`config.mk`:
```
export PLATFORM = asap7
export DESIGN_NAME = tag_ram_ctrl
export DESIGN_NICKNAME = d
export VERILOG_FILES = /design/src/rtl/tag_ram_ctrl.sv
export SDC_FILE = /design/constraint.sdc
export NUM_CORES = 1
export LEC_CHECK = 0
export BUFFER_PORTS_ARGS = -buffer_cell BUFx4_ASAP7_75t_R
export CAP_MARGIN = 5
export CORE_MARGIN = 1
export CORE_UTILIZATION = 46
export CORNER = BC
export DETAILED_ROUTE_END_ITERATION = 10
export GPL_TIMING_DRIVEN = 0
export PLACE_DENSITY = 0.83
export SETUP_SLACK_MARGIN = 50.0
export SYNTH_ARGS = -nofsm -noshare
export SYNTH_HDL_FRONTEND = slang
export SYNTH_SLANG_ARGS = --single-unit
```
`constraint.sdc`:
```
# times in ps, capacitances in fF
create_clock -name clk -period 220 [get_ports clk]
set_input_delay 44 -clock clk [delete_from_list [all_inputs] [get_ports clk]]
set_output_delay 44 -clock clk [all_outputs]
set_load 0.5 [all_outputs]
```
`src/rtl/tag_ram_ctrl.sv`:
```
// Tag RAM controller: flushes (invalidates) every entry after reset or on request,
// and arbitrates lookups and refills for a single-port tag RAM in round-robin order.
module tag_ram_ctrl #(
    parameter int ADDR_WIDTH = 6,
    parameter int TAG_WIDTH  = 6
) (
    input  logic                  clk,
    input  logic                  rst,
    input  logic                  flush_req_i,
    output logic                  flush_ack_o,
    output logic                  busy_o,
    input  logic                  lkp_req_i,
    input  logic [ADDR_WIDTH-1:0] lkp_addr_i,
    input  logic [TAG_WIDTH-1:0]  lkp_tag_i,
    output logic                  lkp_gnt_o,
    output logic                  lkp_rvalid_o,
    output logic                  lkp_hit_o,
    output logic [TAG_WIDTH:0]    lkp_rdata_o,
    input  logic                  rfl_req_i,
    input  logic [ADDR_WIDTH-1:0] rfl_addr_i,
    input  logic [TAG_WIDTH-1:0]  rfl_tag_i,
    output logic                  rfl_gnt_o,
    output logic                  tag_req_o,
    output logic                  tag_write_o,
    output logic [ADDR_WIDTH-1:0] tag_addr_o,
    output logic [TAG_WIDTH:0]    tag_wdata_o,
    input  logic [TAG_WIDTH:0]    tag_rdata_i
);

    localparam logic [ADDR_WIDTH-1:0] LAST_ENTRY = '1;

    typedef enum logic {FLUSH, IDLE} state_t;

    state_t                state_q, state_d;
    logic [ADDR_WIDTH-1:0] cnt_q, cnt_d;
    logic                  last_lkp_q, last_lkp_d;
    logic                  pend_q;
    logic [TAG_WIDTH-1:0]  tag_q;

    // Outputs are held quiet while rst is high so the reset values hold from the first cycle.
    always_comb begin
        state_d     = state_q;
        cnt_d       = cnt_q;
        last_lkp_d  = last_lkp_q;
        lkp_gnt_o   = 1'b0;
        rfl_gnt_o   = 1'b0;
        flush_ack_o = 1'b0;
        tag_req_o   = 1'b0;
        tag_write_o = 1'b0;
        tag_addr_o  = '0;
        tag_wdata_o = '0;
        if (!rst) begin
            case (state_q)
                FLUSH: begin
                    tag_req_o   = 1'b1;
                    tag_write_o = 1'b1;
                    tag_addr_o  = cnt_q;
                    if (cnt_q == LAST_ENTRY) begin
                        flush_ack_o = 1'b1;
                        state_d     = IDLE;
                        cnt_d       = '0;
                    end else begin
                        cnt_d = cnt_q + 1'b1;
                    end
                end
                IDLE: begin
                    if (flush_req_i) begin
                        state_d = FLUSH;
                        cnt_d   = '0;
                    end else if (lkp_req_i && (!rfl_req_i || !last_lkp_q)) begin
                        lkp_gnt_o  = 1'b1;
                        last_lkp_d = 1'b1;
                        tag_req_o  = 1'b1;
                        tag_addr_o = lkp_addr_i;
                    end else if (rfl_req_i) begin
                        rfl_gnt_o   = 1'b1;
                        last_lkp_d  = 1'b0;
                        tag_req_o   = 1'b1;
                        tag_write_o = 1'b1;
                        tag_addr_o  = rfl_addr_i;
                        tag_wdata_o = {1'b1, rfl_tag_i};
                    end
                end
                default: state_d = FLUSH;
            endcase
        end
    end

    always_ff @(posedge clk) begin
        if (rst) begin
            state_q    <= FLUSH;
            cnt_q      <= '0;
            last_lkp_q <= 1'b0;
            pend_q     <= 1'b0;
            tag_q      <= '0;
        end else begin
            state_q    <= state_d;
            cnt_q      <= cnt_d;
            last_lkp_q <= last_lkp_d;
            pend_q     <= lkp_gnt_o;
            if (lkp_gnt_o) begin
                tag_q <= lkp_tag_i;
            end
        end
    end

    assign busy_o       = rst || (state_q == FLUSH);
    assign lkp_rvalid_o = pend_q && !rst;
    assign lkp_rdata_o  = lkp_rvalid_o ? tag_rdata_i : '0;
    assign lkp_hit_o    = lkp_rvalid_o && tag_rdata_i[TAG_WIDTH]
                          && (tag_rdata_i[TAG_WIDTH-1:0] == tag_q);

endmodule

```
# --- Word-level counts from Yosys, hierarchy flattened ---
# Cells that the tools add are included.
word_totals:
  word_cells: 58
  regBits: 15
  input_bits: 36
classes:
  add_sub_neg: 1
  n_reduce_logical: 11
  n_eq_ne: 3
  bitwise_logic: 2
  n_mux: 36
op_table:
  columns: ["cell", "count"]
  rows:
  - ["$mux W7", 6]
  - ["$mux W6", 6]
  - ["$pmux W6 S2", 2]
  - ["$mux W1", 19]
  - ["$add A6 B1 Y6 const B", 1]
  - ["$eq A6 B6 Y1", 1]
  - ["$eq A6 B6 Y1 const B", 1]
  - ["$pmux W1 S2", 3]
  - ["$logic_and A1 B1 Y1", 4]
  - ["$logic_not A1 Y1", 3]
  - ["$reduce_and A3 Y1", 1]
  - ["$logic_or A1 B1 Y1", 2]
  - ["$ne A2 B2 Y1 const B", 1]
  - ["$not A1 Y1", 2]
  - ["$reduce_bool A2 Y1", 1]

# --- Logic depth before layout (Yosys ltp) ---
# Gate-level depths: netlist (run 1).
logic_depth:
  word_depth: 7
  depth_mapped: 6
  mapped_depth_nobuf: 5

# --- Worst setup path before layout (run 1) ---
# OpenSTA, ideal clock, no wires.
synth_path:
  path_type: "input port to output port"
  startpoint: "in flush_req_i"
  endpoint: "out tag_addr_o[1]"
  t_required_ps: 176.0
  setup_slack_ps: 31.9
  arrival_time_ps: 144.1
  path_stages: 6
  n_path_buf: 1
  path_cell_list: "INVx2 > OA211x2 > BUFx6f > NAND2x2 > INVx6 > AO222x2"
synth_between:
  elab_chain_len: 3
synth_rtl:
  columns: ["element", "line_no", "rtl"]
  rows:
  - ["start: declaration", "9", "input logic flush_req_i,"]
  - ["$mux W6", "67", "if (flush_req_i) begin"]
  - ["$pmux W6 S2", "53", "case (state_q)"]
  - ["$mux W6", "52", "if (!rst) begin"]
  - ["end: declaration", "25", "output logic [ADDR_WIDTH-1:0] tag_addr_o,"]
# No other way between the ends.

# --- Worst setup path in the final report (run 1) ---
layout_path:
  startpoint: "reg last_lkp_q"
  endpoint: "out tag_addr_o[2]"
layout_between:
  elab_chain_len: 7
layout_rtl:
  columns: ["element", "line_no", "rtl"]
  rows:
  - ["start: declaration", "36", "logic last_lkp_q, last_lkp_d;"]
  - ["start signal: assignment", "99", "last_lkp_q <= last_lkp_d;"]
  - ["$logic_not A1 Y1", "70", "end else if (lkp_req_i && (!rfl_req_i || !last_lkp_q)) begin"]
  - ["$logic_or A1 B1 Y1", "70", null]
  - ["$logic_and A1 B1 Y1", "70", null]
  - ["$mux W6", "70", null]
  - ["$mux W6", "67", null]
  - ["$pmux W6 S2", "53", null]
  - ["$mux W6", "52", null]
# No other way between the ends.

==> results.md, run 1 <==
- Hold Fails Final Rpt: 0
- Wirelength per Cell: 1.88 µm
- Mapped Nets: 161
- Failing checks: setup timing
- Shortest period the worst path allows: 228 ps
- Total track usage: 9.51%
- Most frequent cells in the layout: 44 x BUFx4, 33 x BUFx3, 18 x AND3x1
- Final Cycle Share: 104%
- Synth Instances: 125
- Comb pwr share: 25.8%
- Distinct cells, synth: 26
- Syn. warnings: 1
- # IOs: 64
- Routed M3 length: 263 µm
- Crit path launch type: flip-flop
- Final Setup Violations: 7
- Final wirelength: 501 µm
- Antenna violation net count after detailed routing: 0
- Max Fclk: 4390 MHz
- Most common cell after layout, fill and taps aside: BUFx4
- Compound-Gate Fraction of Synth Area: 22.8%
- Maxcap violations: 0
- Slew Viols, Final: 0
- Hold WS: 37.1 ps
- Max Buffers Root-to-Sink: 2
- CTS tree: built
- Post-CTS Hold Buffers: 0
- Hold Crit Class: input port to flip-flop
- Required @ worst endpoint: 176 ps
- Internal power: 165 µW
- Clock transition at path regs: 20 ps
- Die span in x: 7.66 µm
- Outcome: finished, violations left
- Dpl hpwl: 307 µm
- Ant diodes: 0
- Core ar.: 30.3 µm²
- Root Driver: BUFx2
- Total number of vias: 1637
- Initial drt markers: 17
- Pin count of the biggest net entering global routing: 11
- Core Util, Final: 89.5%
- CTS Buf Count: 3
- Power per cell area: 8100 nW/µm²
- RSZ-0062 raised after global routing: yes
- Slew @ Worst Pin: 30.5 ps
- Critical path class: flip-flop to output pin
- Die area: 58.6 µm²
- Dpl ws: -10.8 ps
- Avg Cell Area, Syn: 0.118 µm²
- Sw Share: 25.0%
- Final layout net count: 263
- First-pass GRT wire length: 718 µm
- #FFs+latches synth: 15
- Worst-skew pair later-pin latency: 32 ps
- Worst endpoint data arrival time: 184 ps
- Flop pwr share: 47.7%
- DRC: 0
- Clock Power Share: 26.5%
- Worst slew margin: 90.5%
- Synthesized-area fraction occupied by adder cells: 0%
- Area growth from synthesis to layout: 84.3%
- Peak supply drop: 6.32 mV
- Post-Syn Area: 14.7 µm²
- CP max FO: 8
- Post-synthesis xor/xnor area fraction: 6.53%
- Initial Utilization: 48.6%
- H-tree Lvls: 1
- Seq/Total Area, Yosys: 29.7%
- Wl on M2: 158 µm
- Rows: 20
- Final Skew: 2.10 ps
- Remaining global-route overflow: 0
- Fillers: 113
- Final Non-Filler Cells: 266
- Uppermost layer routed: M5
- Final WS setup: -7.95 ps
- Total power draw: 220 µW
- Simple-gate share of the synthesized area: 32.1%
- Layout cell share with drive strength beyond 1: 65.0%
- Leakage: 22.6 nW
- Psw: 54.9 µW
- DR pass1 iterations: 3
- Die Y-Extent: 7.66 µm
- Vias in the first global route: 1607
- CTS Sinks: 15
- Main combinational cell family by area after synthesis: simple AND/OR/NAND/NOR gates
- Setup crit end kind: output pin
- DR WL M4: 49 µm
- Placed cell count: 228
- Port bufs: 63
- Vias per inst: 6.15
- Placer Congestion: 0.503
path summary, 6_finish.rpt:
path,slack [ps],to,cells past startpoint,from
worst max-delay path,-8,tag_addr_o[2],6,last_lkp_q$_SDFFE_PP0P_
worst min-delay path,37,last_lkp_q$_SDFFE_PP0P_,3,rfl_req_i
worst max register to register,-6,last_lkp_q$_SDFFE_PP0P_,14,last_lkp_q$_SDFFE_PP0P_
worst min register to register,49,last_lkp_q$_SDFFE_PP0P_,2,last_lkp_q$_SDFFE_PP0P_
cells in the mapped netlist (all sizes together):
cell type  number  share of area (%)
AND2           13                8.1
AND3           18                 11
AND4            2                1.4
AO21           11                6.5
AO221           3                3.0
AO222           3                3.6
AO32            1               0.79
AOI21           3                2.4
BUF             6                3.6
DFFHQN         15                 30
INV            16                5.3
NAND2           3                2.2
NOR2           10                5.9
OA21            6                4.2
OA211           2                1.6
OAI21           1               0.79
OR2             1               0.59
OR3             3                1.8
OR4             2                1.4
XOR2            6                6.5
area by class of cell:
type / count / area (µm²) / share of cell area [%]
well taps: 40 / 1.17 / 4.30
inverters: 16 / 0.860 / 3.17
plain buffers: 6 / 0.802 / 2.96
flip-flops and latches: 15 / 4.39 / 16.2
repair buffers: 97 / 10.0 / 36.9
clock buffers: 4 / 0.292 / 1.07
multi-input cells: 88 / 9.62 / 35.5
registers in the layout (all words and copies together) (netlist names):
| name | cells |
|---|---|
| pend_q | 1 |
| tag_q | 6 |
| last_lkp_q | 1 |
| cnt_q | 6 |
| state_q | 1 |
critical path, stage by stage (launching register included):
cell      delay (ps)
DFFHQNx1          44
INVx1             10
OA211x2           24
BUFx6f            13
AND2x4            15
AO222x2           31
BUFx6f            12
routing by layer:
| metal | track usage (%) | up-vias |
|---|---|---|
| M4 | 3.25 | 40 |
| M1 | - | 632 |
| M7 | 0 | - |
| M6 | 0 | 0 |
| M3 | 20.7 | 133 |
| M5 | 3.46 | 0 |
| M2 | 18.6 | 832 |
power groups by stage:
stage,clock [mW],combinational (mW),sequential [mW]
floorplan,0,0.0197,0.110
global placement,0,0.0481,0.110
detailed placement,0,0.0486,0.110
CTS,0.0574,0.0549,0.105
global route,0.0604,0.0587,0.105
finish,0.0582,0.0568,0.105
kinds of logic (layout without fill, tap and decap cells):
| group | after synthesis | count (layout) |
|---|---|---|
| flip-flops | 15 | 15 |
| AO/OA/AOI/OAI | 30 | 30 |
| XOR/XNOR | 6 | 6 |
| buffers and inverters | 22 | 123 |
| AND/OR/NAND/NOR | 52 | 52 |
what timing repair did:
| item | CTS | global route |
|---|---|---|
| setup endpoints to repair | 27 | 28 |
| setup buffers | 27 | 7 |
| pin swaps | 17 | 11 |
| resized for setup | 38 | 13 |
through the flow:
stage,setup TNS (ps),cell area [µm²]
after detailed placement,-37.7,22.4
after floorplan,0,14.8
after CTS,-22.3,26.1
after global routing,-64.4,27.1
after global placement,-31.6,22.4
final,-32.2,27.1
(Power assumes the default switching activity.)
==> run 2, diff against run 1 <==
- CTS_CLUSTER_SIZE: default -> 16
- HOLD_SLACK_MARGIN: default -> 6.0
- RECOVER_POWER: default -> 50
==> results.md, run 2 (synthesized netlist as in run 1, its figures left out) <==
- Power per cell area: 8100 nW/µm² (about the same)
- FF-to-FF setup slack: -6 ps (about the same)
- Shortest period the worst path allows: 228 ps (unchanged)
- Vias in the first global route: 1607 (unchanged)
- Min-Delay Endpoint: last_lkp_q$_SDFFE_PP0P_ (unchanged)
- Core ar.: 30.3 µm² (unchanged)
- DR pass1 iterations: 3 (unchanged)
- Cells on worst reg2reg path: 14 (unchanged)
- CTS Buf Count: 3 (unchanged)
- Fillers: 114 (was 113)
- Placed cell count: 228 (unchanged)
- Failing checks: setup timing (unchanged)
- Total power draw: 220 µW (about the same)
- Initial Utilization: 48.6% (unchanged)
- Hold Crit Depth: 3 (unchanged)
- Most frequent cells in the layout: 44 x BUFx4, 33 x BUFx3, 18 x AND3x1 (unchanged)
- Routed M3 length: 263 µm (unchanged)
- CP max FO: 8 (unchanged)
- Final wirelength: 501 µm (unchanged)
- CTS tree: built (unchanged)
- Maxcap violations: 0 (unchanged)
- Hold Path Origin: rfl_req_i (unchanged)
- Final Cycle Share: 104% (unchanged)
- Worst endpoint data arrival time: 184 ps (about the same)
- Peak supply drop: 6.32 mV (about the same)
- Worst-skew pair later-pin latency: 32 ps (about the same)
- Hold Fails Final Rpt: 0 (unchanged)
- Antenna violation net count after detailed routing: 0 (unchanged)
- Slew @ Worst Pin: 43.7 ps (was 30.5 ps)
- Pin count of the biggest net entering global routing: 11 (unchanged)
- Max Fclk: 4390 MHz (unchanged)
- Final layout net count: 263 (unchanged)
- Ant diodes: 0 (unchanged)
- H-tree Lvls: 1 (unchanged)
- Wirelength per Cell: 1.88 µm (unchanged)
- Die Y-Extent: 7.66 µm (unchanged)
- Initial drt markers: 17 (unchanged)
- Final Non-Filler Cells: 266 (unchanged)
- Setup crit end kind: output pin (unchanged)
- Required @ worst endpoint: 176 ps (about the same)
- Max Buffers Root-to-Sink: 2 (unchanged)
- Biggest regs: cnt_q (6), tag_q (6) (unchanged)
- Total number of vias: 1637 (unchanged)
- First-pass GRT wire length: 718 µm (unchanged)
- Layout cell share with drive strength beyond 1: 64.6% (was 65.0%)
- DRC: 0 (unchanged)
- Slew Viols, Final: 0 (unchanged)
- Crit path launch type: flip-flop (unchanged)
- Area growth from synthesis to layout: 84.2% (was 84.3%)
- Placer Congestion: 0.503 (unchanged)
- Rows: 20 (unchanged)
- Leakage: 22.6 nW (about the same)
- Final WS setup: -7.95 ps (unchanged)
- Final Setup Violations: 7 (unchanged)
- Outcome: finished, violations left (unchanged)
- # IOs: 64 (unchanged)
- Die area: 58.6 µm² (unchanged)
- Most common cell after layout, fill and taps aside: BUFx4 (unchanged)
- Dpl hpwl: 307 µm (unchanged)
- RSZ-0062 raised after global routing: yes (unchanged)
- Root Driver: BUFx2 (unchanged)
- Post-CTS Hold Buffers: 0 (unchanged)
- Critical path class: flip-flop to output pin (unchanged)
- Total track usage: 9.51% (unchanged)
- FF/Latch Area: 4.39 µm² (unchanged)
- DR WL M4: 49 µm (unchanged)
- RR Startpoint: last_lkp_q$_SDFFE_PP0P_ (unchanged)
- Worst R2R End: last_lkp_q$_SDFFE_PP0P_ (unchanged)
- Clock transition at path regs: 20 ps (about the same)
- Die span in x: 7.66 µm (unchanged)
- Vias per inst: 6.15 (unchanged)
- Area occupied by multi-input gates: 9.62 µm² (unchanged)
- Worst slew margin: 86.3% (was 90.5%)
- CTS Sinks: 15 (unchanged)
- Setup TNS: -32.0 ps (was -32.2 ps)
- Final Skew: 2.10 ps (unchanged)
- Remaining global-route overflow: 0 (unchanged)
- Port bufs: 63 (unchanged)
- Worst setup startpoint: last_lkp_q$_SDFFE_PP0P_ (unchanged)
- Wl on M2: 158 µm (unchanged)
- Core Util, Final: 89.4% (was 89.5%)
- Hold Crit Class: input port to flip-flop (unchanged)
==> run 2: cell count changes in the layout (fill, tap and decap cells not counted) <==
| cell | delta |
|---|---|
| INVx2 | -1 |
| INVx1 | +1 |
==> run 2: how the worst max path moves through the flow <==
stage                    end
3_3_place_gp   tag_addr_o[2]
3_5_place_dp   tag_addr_o[1]
6_report       tag_addr_o[2]
2_1_floorplan  tag_addr_o[1]
5_1_grt        tag_addr_o[1]
4_1_cts        tag_addr_o[1]
==> run 2: repair_timing <==
action / CTS / global route
resized for setup: 38 / 13
endpoints found under the setup margin: 27 / 28
pin swaps: 17 / 11
setup buffers: 27 / 7
==> run 2: stage by stage <==
step                      worst slack [ps]  instance area [µm²]  hold WS (ps)
after floorplan                       35.2                 14.8          46.4
after global placement               -9.54                 22.4          47.6
after detailed placement             -10.8                 22.4          48.9
after CTS                            -7.42                 26.1          36.8
after global routing                 -11.6                 27.1          36.5
final                                -7.95                 27.1          37.1
==> run 2: report_power, final <==
group	internal [mW]	switching [mW]
Sequential	0.104	0.00100
Clock	0.0243	0.0339
Combinational	0.0367	0.0200
==> run 2: area by class of cell <==
type,instances,share of cell area (%)
timing repair buffer,97,36.9
multi-input combinational,88,35.5
sequential,15,16.2
tap,40,4.30
inverter,16,3.12
buffer,6,2.96
clock buffer,4,1.08
==> run 2: worst max-delay path: stages, from the launching register on <==
cell	delay, ps
DFFHQNx1	44
INVx1	10
OA211x2	24
BUFx6f	13
AND2x4	15
AO222x2	31
BUFx6f	12
==> run 2: routing by layer <==
layer / GRT usage (%) / up-vias / share of wire [%]
M7: 0 / - / 0
M6: 0 / 0 / 0
M5: 3.46 / 0 / 5.8
M4: 3.25 / 40 / 9.8
M3: 20.7 / 133 / 52
M2: 18.6 / 832 / 32
M1: - / 632 / -
